<file path="src/rtl/addr_capture_pkg.sv">
// Shared types and sizing helpers for the serial address capture block.
package addr_capture_pkg;

    typedef enum logic [1:0] {
        IDLE,
        LOAD,
        SHIFT,
        DONE
    } cap_state_t;

    localparam int WIDTH_DEFAULT = 8;

    // Phase counter must reach 2*width, the value it holds once capture completes.
    function automatic int count_w_for(input int width);
        return $clog2(2 * width + 1);
    endfunction

endpackage

</file>
<file path="src/rtl/ser_capture_reg.sv">
// MSB-first deserialiser for one external shift-register chain.
module ser_capture_reg #(
    parameter int WIDTH = 8
) (
    input  logic             clk,
    input  logic             reset,
    input  logic             sample_en,
    input  logic             serial_in,
    output logic [WIDTH-1:0] q
);

    always_ff @(posedge clk or posedge reset) begin
        if (reset) begin
            q <= '0;
        end else if (sample_en) begin
            q <= {q[WIDTH-2:0], serial_in};
        end
    end

endmodule

</file>
<file path="src/rtl/serial_address_capture.sv">
// Sequencer for two 74HC165-style chains: load strobe, shift clock and word assembly.
module serial_address_capture
    import addr_capture_pkg::*;
#(
    parameter int WIDTH   = WIDTH_DEFAULT,
    parameter int COUNT_W = count_w_for(WIDTH)
) (
    input  logic                 clk,
    input  logic                 reset,
    input  logic                 adrin1,
    input  logic                 adrin2,
    output logic                 shld,
    output logic                 serclk,
    output logic [COUNT_W-1:0]   count,
    output logic                 done,
    output logic [2*WIDTH-1:0]   addr
);

    localparam logic [COUNT_W-1:0] LAST_SAMPLE = COUNT_W'(2 * WIDTH - 1);

    cap_state_t       state_reg;
    logic             sample_en;
    logic [1:0]       serial_bits;
    logic [WIDTH-1:0] chain_q [2];

    // Sampling happens on the edge that ends each odd count, while serclk is low
    // and the chain output has had a full clock to settle.
    assign sample_en   = (state_reg == SHIFT) && count[0];
    assign serial_bits = {adrin1, adrin2};

    always_ff @(posedge clk or posedge reset) begin
        if (reset) begin
            state_reg <= IDLE;
            shld      <= 1'b1;
            serclk    <= 1'b0;
            count     <= '0;
            done      <= 1'b0;
        end else begin
            case (state_reg)
                IDLE: begin
                    state_reg <= LOAD;
                    shld      <= 1'b0;
                    count     <= '0;
                end
                LOAD: begin
                    state_reg <= SHIFT;
                    shld      <= 1'b1;
                    serclk    <= 1'b0;
                    count     <= COUNT_W'(1);
                end
                SHIFT: begin
                    count <= count + COUNT_W'(1);
                    if (count == LAST_SAMPLE) begin
                        state_reg <= DONE;
                        done      <= 1'b1;
                        serclk    <= 1'b0;
                        shld      <= 1'b1;
                    end else begin
                        // Next count is even exactly when the current one is odd.
                        serclk <= count[0];
                    end
                end
                DONE: begin
                    state_reg <= DONE;
                end
                default: begin
                    state_reg <= IDLE;
                end
            endcase
        end
    end

    for (genvar gi = 0; gi < 2; gi++) begin : g_chain
        ser_capture_reg #(
            .WIDTH(WIDTH)
        ) u_chain (
            .clk      (clk),
            .reset    (reset),
            .sample_en(sample_en),
            .serial_in(serial_bits[gi]),
            .q        (chain_q[gi])
        );
    end

    assign addr = {chain_q[1], chain_q[0]};

endmodule

</file>
<file path="config.mk">
export PLATFORM = asap7
export DESIGN_NAME = serial_address_capture
export DESIGN_NICKNAME = d
export VERILOG_FILES = /design/src/rtl/addr_capture_pkg.sv /design/src/rtl/ser_capture_reg.sv /design/src/rtl/serial_address_capture.sv
export SDC_FILE = /design/constraint.sdc
export NUM_CORES = 1
export LEC_CHECK = 0
export BUFFER_PORTS_ARGS = -buffer_cell BUFx2_ASAP7_75t_R
export CAP_MARGIN = 25
export CORE_ASPECT_RATIO = 1.2
export CORE_MARGIN = 1.5
export CORE_UTILIZATION = 38
export CORNER = WC
export DETAILED_ROUTE_END_ITERATION = 8
export GPL_ROUTABILITY_DRIVEN = 0
export SYNTH_ARGS = -nofsm -noshare
export SYNTH_HDL_FRONTEND = slang
export SYNTH_SLANG_ARGS = --single-unit
</file>
<file path="constraint.sdc">
# times in ps, capacitances in fF
create_clock -name clk -period 620 [get_ports clk]
set_input_delay 155 -clock clk [delete_from_list [all_inputs] [get_ports clk]]
set_output_delay 155 -clock clk [all_outputs]
set_load 2 [all_outputs]
</file>
==> summary by stage, run 1 <==
Status
The run finished with clean final reports.

Timing
Clock skew on the completed layout was measured at 7.025 ps. Setup violations remaining at the end of the flow were counted as 0. The number of hold-slack violations in the final timing report was 0. Summed over all failing endpoints, the final setup total negative slack is 0 ps. The maximum clock frequency is ~2200 MHz.

After layout, the worst setup slack is between 150 and 200 ps. The transition at the pin with the smallest max-transition slack is 187.8 ps. The final critical-path share of the clock period is between 70 and 80%. The worst path in the final design needs a cycle of between 400 and 500 ps, including I/O delays and setup. The number of max-slew violations in the final report came to 0. Headroom to the max-slew limit came out at about two fifths.

Setup repair after global routing left no endpoint under its margin.

Hold path
Counting instances, the worst hold path has a depth of 1. The worst min-delay path category is reg2reg.

Floorplanning
In this run the count of I/O pins placed on the die edge is 28. The floorplan has 27 rows. The standard cell core area is 45.66 um2. The floorplan step defined a die boundary enclosing 98.79 um2. For this configuration, the core starts out at a cell density of between 30% and 40%. The die is approximately 9.3 um wide. The vertical extent of the die is roughly 11 um.

Cells and area
Compared with the post-synthesis result, the final layout area differs by 24.60%. The net count of the finished layout is roughly 180. With fillers left out, the area of the finished cells amounts to 22.74 um2.

The count of inserted antenna diode cells is 0. The register with the most flip-flops in the layout has 16 of them. Cells with a size suffix above 1 make up between 30% and 40% of the layout. Once layout is complete, the cells apart from fillers number 227. The most common cell after layout, fill and taps aside is BUFx2_ASAP7_75t_R.

The library cells used most frequently in the layout, excluding fill and tap cells, are BUFx2_ASAP7_75t_R, DFFASRHQNx1_ASAP7_75t_R, TIEHIx1_ASAP7_75t_R, INVx1_ASAP7_75t_R, OR4x1_ASAP7_75t_R. The count of filler cells inserted in the layout is about 260.

Yosys
Sequential cells were found to cover between 50% and 60% of the synthesized design area. Summed over its instances, the top area cell type makes up a little over half of the synthesized netlist area. The synthesized area is roughly 18 um2. Synthesis handed over a netlist of around 120 instances.

The largest total area in the synthesized netlist belongs to DFFASRHQNx1_ASAP7_75t_R. By area the synthesized netlist is led by DFFASRHQNx1_ASAP7_75t_R, OR4x1_ASAP7_75t_R, OA21x2_ASAP7_75t_R. The mean instance size in the synthesized netlist is 0.1484 um2. After synthesis the netlist holds a flip-flop and latch count of 26.

The number of distinct library cell variants in the gate-level netlist after synthesis is 25. For this run, the number of Yosys warnings is 1.

Clock network
The number of setup buffers added after CTS is 0. The number of clock buffers inserted by TritonCTS is 3. Hold repair after CTS inserted 0 buffers. Clock-pin slew was measured on the worst setup and hold paths at between 60 and 70 ps. The later-pin clock latency in the skew report is 75 ps. The maximum level of the CTS H-tree is 1. TritonCTS built the clock tree.

The number of instances resized during post-cts repair is 0. The cell sitting at the root of the clock tree is a BUFx2_ASAP7_75t_R. The tree built by TritonCTS fans out to 26 sinks. No sink is reached through more buffers than the 2 on the longest clock path.

Setup path
The largest individual stage delay along the critical path comes from the cell DFFASRHQNx1_ASAP7_75t_R. STA puts the critical path data arrival time at about 290 ps. The worst register-to-register path has a depth of 3. The delay of the slowest critical-path stage is roughly 130 ps.

Grouping stages by cell kind, the critical path spends the most delay in flip-flops. The kind of start point of the critical path is a register. The critical path depth in cells is 2. The number of buffers and inverters on the critical path is 2. At the worst endpoint, the required time is 465 ps.

In this run the worst path has a maximum fanout of 5. The critical path in this run is classified as reg2out. The worst setup path is captured at an output port. The critical path goes through INVx1 -> BUFx2.

Route
The number of DRC markers in iteration 0 is 23. The routed wire length on M4 is 19 um. After detailed routing, the average wire length per cell comes to around 1.5 um. The wire length on M3 is 175 um. The detail route stage leaves a number of antenna-violating nets equal to 0. In the routed design, unresolved DRC markers number 0. The highest metal layer used by the detailed router is M5.

The M2 wire length is 138 um. In the routed layout, each cell is associated on average with a via count of between 5 and 6. The number of vias after detailed routing is roughly 1,300. The routed design has around 350 um of wire. For this run, the detailed router's first-pass iteration total came to 2.

GRT
The total overflow reported by the global router is 0. The wire length of the first global-routing pass is ~580 um. The largest net degree at the start of global routing is 23.

Across every metal layer, demand over resource in global routing totals roughly 4.5%. The via count of the first global-routing pass came to about 1,200.

Place
The placed wire-length estimate is between 200 and 300 um. Input and output buffers added on the ports amount to 27. The post-detailed-placement cell area is around 22 um2. The number of placed cells counting well taps is around 220. At the placement stage, the worst setup path has a slack of ~240 ps.

Run
Across the run, the number of max-cap violations was 0.

Power
Across the VDD grid, the largest voltage drop is between 0.7 and 0.8 mV. The power per cell area is approximately 2500 nW/um2. The leakage power total is just over 200 nW. The overall power after layout is roughly 0.057 mW.
-- per-stage QoR --
stage	hold slack, ps	util (%)
2_1_floorplan	84.22	-
3_3_place_gp	88.10	48.95
3_5_place_dp	87.99	48.95
4_1_cts	85.84	49.81
5_1_grt	89.03	49.81
6_report	85.85	49.81
-- per-layer routing --
metal	up-vias	global-route usage, %
M1	477	-
M2	712	9.827
M3	59	9.151
M4	20	1.433
M5	0	1.580
M6	0	0
M7	-	0
-- logic make-up after synthesis --
| logic type | share of synthesized area [%] |
|---|---|
| xor+xnor | 0.8786 |
| compound gates | 13.02 |
| other cells | 0.2396 |
| simple gates | 21.01 |
| buf+inv | 10.86 |
| flops | 53.99 |
-- report_power, final --
group,switching (mW),internal (mW),leakage (nW)
Sequential,0.000352,0.0303,64.5
Combinational,0.00411,0.00259,131
Clock,0.0116,0.00818,6.13
-- cells in the mapped netlist --
cell type,number
OA21x2_ASAP7_75t_R,17
OR2x2_ASAP7_75t_R,3
INVx2_ASAP7_75t_R,3
AO32x1_ASAP7_75t_R,1
TIEHIx1_ASAP7_75t_R,1
AND5x1_ASAP7_75t_R,1
AND4x1_ASAP7_75t_R,1
XNOR2x2_ASAP7_75t_R,1
OR4x2_ASAP7_75t_R,1
NOR2x1_ASAP7_75t_R,3
AO21x1_ASAP7_75t_R,2
INVx1_ASAP7_75t_R,24
BUFx3_ASAP7_75t_R,2
AND3x1_ASAP7_75t_R,3
AO31x2_ASAP7_75t_R,1
NAND2x1_ASAP7_75t_R,3
BUFx2_ASAP7_75t_R,6
OR4x1_ASAP7_75t_R,18
OAI21x1_ASAP7_75t_R,1
DFFASRHQNx1_ASAP7_75t_R,26
NAND2x2_ASAP7_75t_R,1
NAND3x2_ASAP7_75t_R,1
AND2x2_ASAP7_75t_R,1
OR3x1_ASAP7_75t_R,1
BUFx6f_ASAP7_75t_R,1
-- worst paths after layout --
check / startpoint / endpoint / slack [ps]
max: count[1] / count[1] / 173
min: done / done / 86
min reg2reg: done / done / 86
max in group asynchronous: reset / g_chain[1].u_chain.q[3] / 370
min in group asynchronous: reset / g_chain[1].u_chain.q[5] / 108
max reg2reg: state_reg[0] / shld / 228
-- area by class of cell --
| cell class | count | area, um2 | area share [%] |
|---|---|---|---|
| clock buffer | 4 | 0.3937 | 1.731 |
| inverter | 27 | 1.225 | 5.385 |
| multi-input combinational | 60 | 6.371 | 28.01 |
| sequential | 26 | 9.856 | 43.33 |
| tap | 54 | 1.575 | 6.923 |
| tie | 26 | 1.137 | 5.000 |
| timing repair buffer | 30 | 2.187 | 9.615 |
Note: power is estimated with default switching activity, not from simulation.
==> run 2: changes to the inputs <==
==> constraint.sdc (replaced) <==
# times in ps, capacitances in fF
create_clock -name clk -period 370 [get_ports clk]
set_input_delay 92.5 -clock clk [delete_from_list [all_inputs] [get_ports clk]]
set_output_delay 92.5 -clock clk [all_outputs]
set_load 2 [all_outputs]
==> summary by stage, run 2 (synthesis results as in run 1) <==
Timing
The headroom to the max-slew limit is 53.63% (+12 points). For the finished layout, the period the worst path requires is roughly 360 ps. The transition at the pin with the smallest max-transition slack is 148.4 ps (-39.47 ps). Setup repair after global routing left no endpoint under its margin. The sum of negative setup slack is 0 ps (unchanged). The number of max-slew violations in the final report is 0 (unchanged).

The number of hold-slack violations in the final timing report is 0 (unchanged). Derived from the worst setup path, the maximum achievable clock frequency is roughly 2800 MHz. The worst path uses 97.08% of the clock period. The worst clock skew is 9.283 ps (+2.259 ps). The count of endpoints failing setup in the final report is 0 (unchanged).

Clock network
The number of buffers added to fix hold violations after cts is 0 (unchanged). The clock tree from TritonCTS is built. The later-pin clock latency in the skew report came to 76 ps (about the same). The buffer levels on the longest clock path was 2 (unchanged). The number of clock buffers inserted by TritonCTS came to 3 (unchanged). The CTS clock-pin slew for the worst setup and hold paths is 69 ps (+2 ps). The maximum level of the CTS H-tree came to 1 (unchanged). The number of sinks driven by the clock tree was 26 (unchanged).

Clock tree synthesis selected as its root buffer the cell BUFx2_ASAP7_75t_R.

Setup path
The path type of the worst setup path is reg2reg. The arrival time at the worst endpoint is 409 ps (+117 ps). The largest fanout on the critical path came to 3 (-2). STA classifies the critical path startpoint as a register.

The worst setup path is captured at a register. The slack of the worst reg-to-reg path is 11 ps (-217 ps). The required time reported for the critical path endpoint is 420 ps (-45 ps).

Route
The number of vias after detailed routing came to 1,298 (+2.4%). The per-cell via count in the routed design was 5.386 (-3.6%). The number of DRC violations after detailed routing is 0 (unchanged). The M2 wire length was 145 um (+5.1%).

The number of DRC markers in iteration 0 came to 51 (+120%). The total wire length after detailed routing is 364 um (+5.2%). The average wire per standard cell is 1.510 um (-0.91%). The routed wire length on M4 is 24 um (+26%).

The wire length on M3 is 183 um (+4.6%). The first-pass iteration count of the detailed router came to 3 (+1). Routed signal wires occupy layers up through M5.

The count of antenna-violating nets left after detailed routing was 0 (unchanged).

Floorplanning
The die area came to 98.79 um2 (unchanged). The number of I/O pins was 28 (unchanged). The standard cell core area is 45.66 um2 (unchanged). The row count is 27 (unchanged). The vertical extent of the die is 10.59 um (unchanged). The die width is 9.327 um (unchanged). The initial standard-cell utilization of the core is 39.97% (unchanged).

Cells and area
The layout net count is 192 (+7.9%). The final design utilization was 52.55% (+2.7 points). The area added between synthesis and finish is 31.47%. Leaving out fill and tap cells, the most frequent cell in the layout is BUFx2_ASAP7_75t_R. The number of flip-flops under the largest register name is 16 (unchanged). The layout cell share with drive strength beyond 1 is 42.78% (+6.4 points). In the layout the commonest cells are BUFx2_ASAP7_75t_R, DFFASRHQNx1_ASAP7_75t_R, TIEHIx1_ASAP7_75t_R, INVx1_ASAP7_75t_R, OR4x1_ASAP7_75t_R. The count of filler cells inserted in the layout is 270 (+5.5%). The count of inserted antenna diode cells is 0 (unchanged).

Status
The flow ran to the end, and the final reports show no timing, DRC or antenna violations.

Place
The placed wire-length estimate was 259.7 um (+0.62%). The count of input and output buffers is 27 (unchanged).

Power
The leakage power total came to 239.0 nW (+18%). The maximum VDD drop was 1.189 mV (+67%). The power per cell area is 3986 nW/um2 (+58%).

Hold path
In this run the worst hold path is classified as in2async.

GRT
The largest net degree at the start of global routing is 23 (unchanged). The via count of the first global-routing pass is 1,225 (+3.8%). The wire length of the first global-routing pass is 577 um (+0.17%). The total global-route track usage is 4.494% (-0.027 points). The total overflow reported by the global router came to 0 (unchanged).

Run
The max-capacitance violation count was 0 (unchanged).
run 2: report_power, final:
| part | switching (mW) | internal [mW] | leakage (nW) | total [mW] |
|---|---|---|---|---|
| logic | 0.00693 | 0.00452 | 168 | 0.0116 |
| clock network | 0.0190 | 0.0137 | 6.13 | 0.0326 |
| registers | 0.000556 | 0.0508 | 64.5 | 0.0514 |
| total | 0.0264 | 0.0690 | 239 | 0.0957 |
run 2: final timing paths:
kind                                from                      end  cells after the start
worst max register to register  count[1]                     shld                      4
worst min-delay path               reset                     done                      2
worst max-delay path            count[1]                     shld                      4
worst min register to register      done                     done                      1
max in group asynchronous          reset  g_chain[0].u_chain.q[1]                      3
min in group clk                  adrin1  g_chain[1].u_chain.q[0]                      3
run 2: through the flow:
| stage | total power [mW] | hold WS [ps] | cells | instance area (um2) | setup slack, ps |
|---|---|---|---|---|---|
| 2_1_floorplan | 0.06074 | 84.22 | 148 | 19.35 | 29.54 |
| 3_3_place_gp | 0.06460 | 87.56 | 229 | 22.89 | 39.88 |
| 3_5_place_dp | 0.06471 | 87.32 | 229 | 22.89 | 34.88 |
| 4_1_cts | 0.09653 | 39.28 | 235 | 23.46 | 0.9019 |
| 5_1_grt | 0.09934 | 37.18 | 241 | 24.00 | 0.9157 |
| 6_report | 0.09566 | 36.05 | 241 | 24.00 | 10.82 |
run 2: area by class of cell:
cell class	count	area (um2)	area share [%]
clock buffer	4	0.3937	1.640
tie	26	1.137	4.739
inverter	27	1.268	5.286
sequential	26	9.856	41.07
multi-input combinational	60	6.371	26.55
tap	54	1.575	6.561
timing repair buffer	44	3.397	14.16
run 2: what timing repair did:
action / in CTS / in global routing
endpoints found under the setup margin: 2 / 5
pin swaps: 0 / 2
hold endpoints to repair: 0 / 0
cloned: 0 / 0
gates resized for setup: 2 / 7
setup buffers: 2 / 6
run 2: per-layer routing:
| metal | GRT usage (%) | up-vias |
|---|---|---|
| M6 | 0 | 0 |
| M5 | 1.494 | 0 |
| M3 | 9.025 | 69 |
| M1 | - | 505 |
| M2 | 9.882 | 705 |
| M4 | 1.474 | 19 |
| M7 | 0 | - |
run 2: critical path: stages, from the launching register on:
cell	delay (ps)
DFFASRHQNx1_ASAP7_75t_R	107
BUFx2_ASAP7_75t_R	39
OR4x1_ASAP7_75t_R	66
OR4x2_ASAP7_75t_R	93
NAND3x2_ASAP7_75t_R	30
==> run 3: changes to the inputs <==
--- a/config.mk
+++ b/config.mk
@@ -5,6 +5,8 @@
 export SDC_FILE = /design/constraint.sdc
 export NUM_CORES = 1
 export LEC_CHECK = 0
+export ABC_AREA = 1
+export ABC_CLOCK_PERIOD_IN_PS = 370
 export BUFFER_PORTS_ARGS = -buffer_cell BUFx2_ASAP7_75t_R
 export CAP_MARGIN = 25
 export CORE_ASPECT_RATIO = 1.2
==> summary by stage, run 3 <==
Status
The flow ran to the end, and the final reports show no timing, DRC or antenna violations.

Floorplanning
The number of I/O pins was 28 (unchanged). The row count is 27 (unchanged). The vertical extent of the die is 10.52 um (-0.66%). The die width is 9.268 um (-0.63%).

The die area is 97.52 um2 (-1.3%). The standard cell core area is 45.27 um2 (-0.86%). The initial standard-cell utilization of the core came to 39.58% (-0.39 points).

Yosys
The number of instances in the synthesized netlist is 122 (-0.81%). After synthesis, the cell types taking the most area are DFFASRHQNx1_ASAP7_75t_R, NAND2x1_ASAP7_75t_R, OA21x2_ASAP7_75t_R. The most frequent cell after synthesis is INVx1_ASAP7_75t_R. The synthesized area was 17.92 um2 (-1.8%). The flip-flop and latch count after synthesis is 26 (unchanged).

The post-synthesis sequential area ratio came to 55.00% (+1.0 points). The commonest cells after synthesis are INVx1_ASAP7_75t_R, DFFASRHQNx1_ASAP7_75t_R, NAND2x1_ASAP7_75t_R, OA21x2_ASAP7_75t_R, OAI21x1_ASAP7_75t_R. Summed over all instances, the cell type with the most area after synthesis is DFFASRHQNx1_ASAP7_75t_R. For this run, the leading register cell type out of synthesis is DFFASRHQNx1_ASAP7_75t_R. The mean instance size in the synthesized netlist was 0.1469 um2 (-1.0%). The total of warnings raised by yosys is 1 (unchanged). The number of distinct library cell variants in the gate-level netlist after synthesis was 18 (-28%). The area share of the leading cell type in the synthesized netlist is 55.00% (+1.0 points). The proportion of synthesized flip-flops having asynchronous set or reset is 100.0% (unchanged).

Cells and area
The non-filler instance count after layout came to 239 (-0.83%). The layout net count came to 191 (-0.52%). The library cell used most frequently in the layout, excluding fill and tap cells, is BUFx2_ASAP7_75t_R. Relative to the synthesized area, the layout overhead comes to 29.78%. The layout cell share with drive strength beyond 1 was 34.05% (-8.7 points). The top cell types in the final layout, fill and taps aside, are BUFx2_ASAP7_75t_R, INVx1_ASAP7_75t_R, DFFASRHQNx1_ASAP7_75t_R, TIEHIx1_ASAP7_75t_R, NAND2x1_ASAP7_75t_R. The count of inserted antenna diode cells is 0 (unchanged). The number of flip-flops under the largest register name is 16 (unchanged).

Setup path
The required time reported for the critical path endpoint is 278 ps (-142 ps). The endpoint identified for the worst register-to-register timing path is g_chain[1].u_chain.q[7]. The arrival time at the worst endpoint came to 256 ps (-152 ps). The kind of end point of the critical path is an output port.

The critical register-to-register path startpoint is count[0]. The delay of the slowest critical-path stage is 122 ps (+15 ps). Walking the worst path, the cells encountered are INVx2 -> BUFx2.

The largest fanout on the critical path came to 3 (unchanged). The cell depth of the worst flop-to-flop path is 6 (+2). The slack of the worst reg-to-reg path is 42 ps (+31 ps). The worst setup path is launched from a register. The worst-path cell with the longest stage delay is DFFASRHQNx1_ASAP7_75t_R.

By startpoint and endpoint, the worst setup path is classified as reg2out. The critical path starts at count[4].

GRT
The total overflow reported by the global router is 0 (unchanged). The total global-route track usage is 4.221% (-0.27 points). The fraction of M4 tracks used by global routing was 2.321% (+0.85 points).

The via count of the first global-routing pass is 1,167 (-4.7%). The busiest layer in global routing is M3. The M2 track demand over resource is 8.045% (-1.8 points). The largest net degree at the start of global routing is 34 (+48%). The M3 routing resource usage after global routing is 8.914% (-0.11 points). The wire length of the first global-routing pass was 541 um (-6.2%).

Hold path
The worst hold path was traced through 3 stages. The sink of the worst hold path is g_chain[1].u_chain.q[0]. The worst min-delay path category is in2reg. The startpoint of the most critical hold path is adrin1.

Timing
The sum of negative setup slack came to 0 ps (unchanged). The transition at the pin with the smallest max-transition slack came to 152.6 ps (+4.246 ps). The headroom to the max-slew limit is 52.31% (-1.3 points). The count of endpoints failing setup in the final report is 0 (unchanged). The worst clock skew is 7.478 ps (-1.805 ps). The number of max-slew violations in the final report is 0 (unchanged). Setup repair after global routing left no endpoint under its margin.

The clock period minus final worst setup slack is 348.9 ps (-10.28 ps). The maximum clock frequency was 2866 MHz (+2.9%). The smallest hold slack came to 40.08 ps (+4.026 ps).

The final critical-path share of the clock period is 94.30% (-2.8 points). The number of hold-slack violations in the final timing report was 0 (unchanged).

Power
The sequential group share of total power is 60.0% (+6.3 points). The power share of the combinational group is 12.5% (+0.3 points). The design internal power came to 0.06169 mW (-11%). The switching part of the total came to 29.09% (+1.4 points). The leakage power total is 221.8 nW (-7.2%). The maximum VDD drop is 1.026 mV (-14%).

The power per cell area was 3754 nW/um2 (-5.8%). The switching power is 0.02539 mW (-4.0%). The clock network power share is 27.5% (-6.6 points).

Route
The total wire length after detailed routing is 320 um (-12%). The number of vias after detailed routing was 1,158 (-11%). The number of DRC violations after detailed routing is 0 (unchanged). The number of DRC markers in iteration 0 is 15 (-71%). The first-pass iteration count of the detailed router is 2 (-1). The per-cell via count in the routed design is 4.845 (-10%). The average wire per standard cell is 1.339 um (-11%). The count of antenna-violating nets left after detailed routing is 0 (unchanged).

Clock network
The clock tree from TritonCTS is built. The number of sinks driven by the clock tree is 26 (unchanged). The maximum level of the CTS H-tree is 1 (unchanged). The number of clock buffers inserted by TritonCTS is 3 (unchanged). The buffer levels on the longest clock path is 2 (unchanged). The later-pin clock latency in the skew report is 72 ps (-3 ps). The CTS clock-pin slew for the worst setup and hold paths is 62 ps (-8 ps). The number of buffers added to fix hold violations after cts is 0 (unchanged). The cell at the root of the clock tree is BUFx2_ASAP7_75t_R.

Run
The max-capacitance violation count is 0 (unchanged).

Place
The placed wire-length estimate is 249.7 um (-3.9%). The number of placed cells counting well taps came to 228 (-0.44%). The count of input and output buffers came to 27 (unchanged).
run 3: final cells by class:
class	count	area, um2
multi-input combinational	60	6.153
clock buffer	3	0.2187
timing repair buffer	39	2.916
tie	26	1.137
tap	54	1.575
fill	257	22.02
sequential	26	9.856
inverter	31	1.400
run 3: logic make-up (layout without fill, tap and decap cells):
group / after synthesis / in the layout / synth area share, %
buf+inv: 35 / 73 / 10.41
flops: 26 / 26 / 55.00
compound gates: 25 / 25 / 14.97
other cells: 1 / 26 / 0.2441
simple gates: 35 / 35 / 19.37
run 3: layer usage:
metal / up-vias / routed length [um] / part of all wire (%)
M7: - / 0 / 0
M6: 0 / 0 / 0
M5: 0 / 8 / 2.5
M4: 15 / 30 / 9.4
M3: 47 / 173 / 54
M2: 636 / 109 / 34
M1: 460 / - / -
run 3: worst max-delay path by stage:
stage / to / slack [ps] / depth (start not counted)
after floorplan: g_chain[0].u_chain.q[1] / 43 / 5
after global placement: g_chain[0].u_chain.q[1] / 39 / 6
after detailed placement: g_chain[0].u_chain.q[4] / 31 / 6
after CTS: count[4] / 1 / 2
after global routing: count[4] / 7 / 2
final: count[4] / 21 / 2
run 3: repair_timing:
item / CTS / global route
hold endpoints to repair: 0 / 0
gates resized for setup: 0 / 1
setup buffers: 0 / 8
endpoints found under the setup margin: 0 / 4
run 3: power by group through the flow:
stage	clock (mW)	combinational, mW	sequential [mW]
finish	0.0240	0.0109	0.0523
CTS	0.0251	0.0111	0.0524
floorplan	0	0.00721	0.0537
global route	0.0269	0.0118	0.0525
global placement	0	0.0109	0.0539
detailed placement	0	0.0110	0.0539
run 3: worst max-delay path: cells and delay by family (launching register included):
family,cells,cell delay [ps]
buf+inv,2,62
flops,1,122
run 3: metrics by stage:
step / instance area [um2] / total power, mW / util [%] / setup WS [ps]
floorplan: 19.01 / 0.06094 / - / 42.90
global placement: 22.44 / 0.06478 / 49.57 / 39.15
detailed placement: 22.44 / 0.06491 / 49.57 / 31.37
CTS: 22.66 / 0.08849 / 50.05 / 1.089
global route: 23.26 / 0.09119 / 51.37 / 7.357
finish: 23.26 / 0.08731 / 51.37 / 21.10
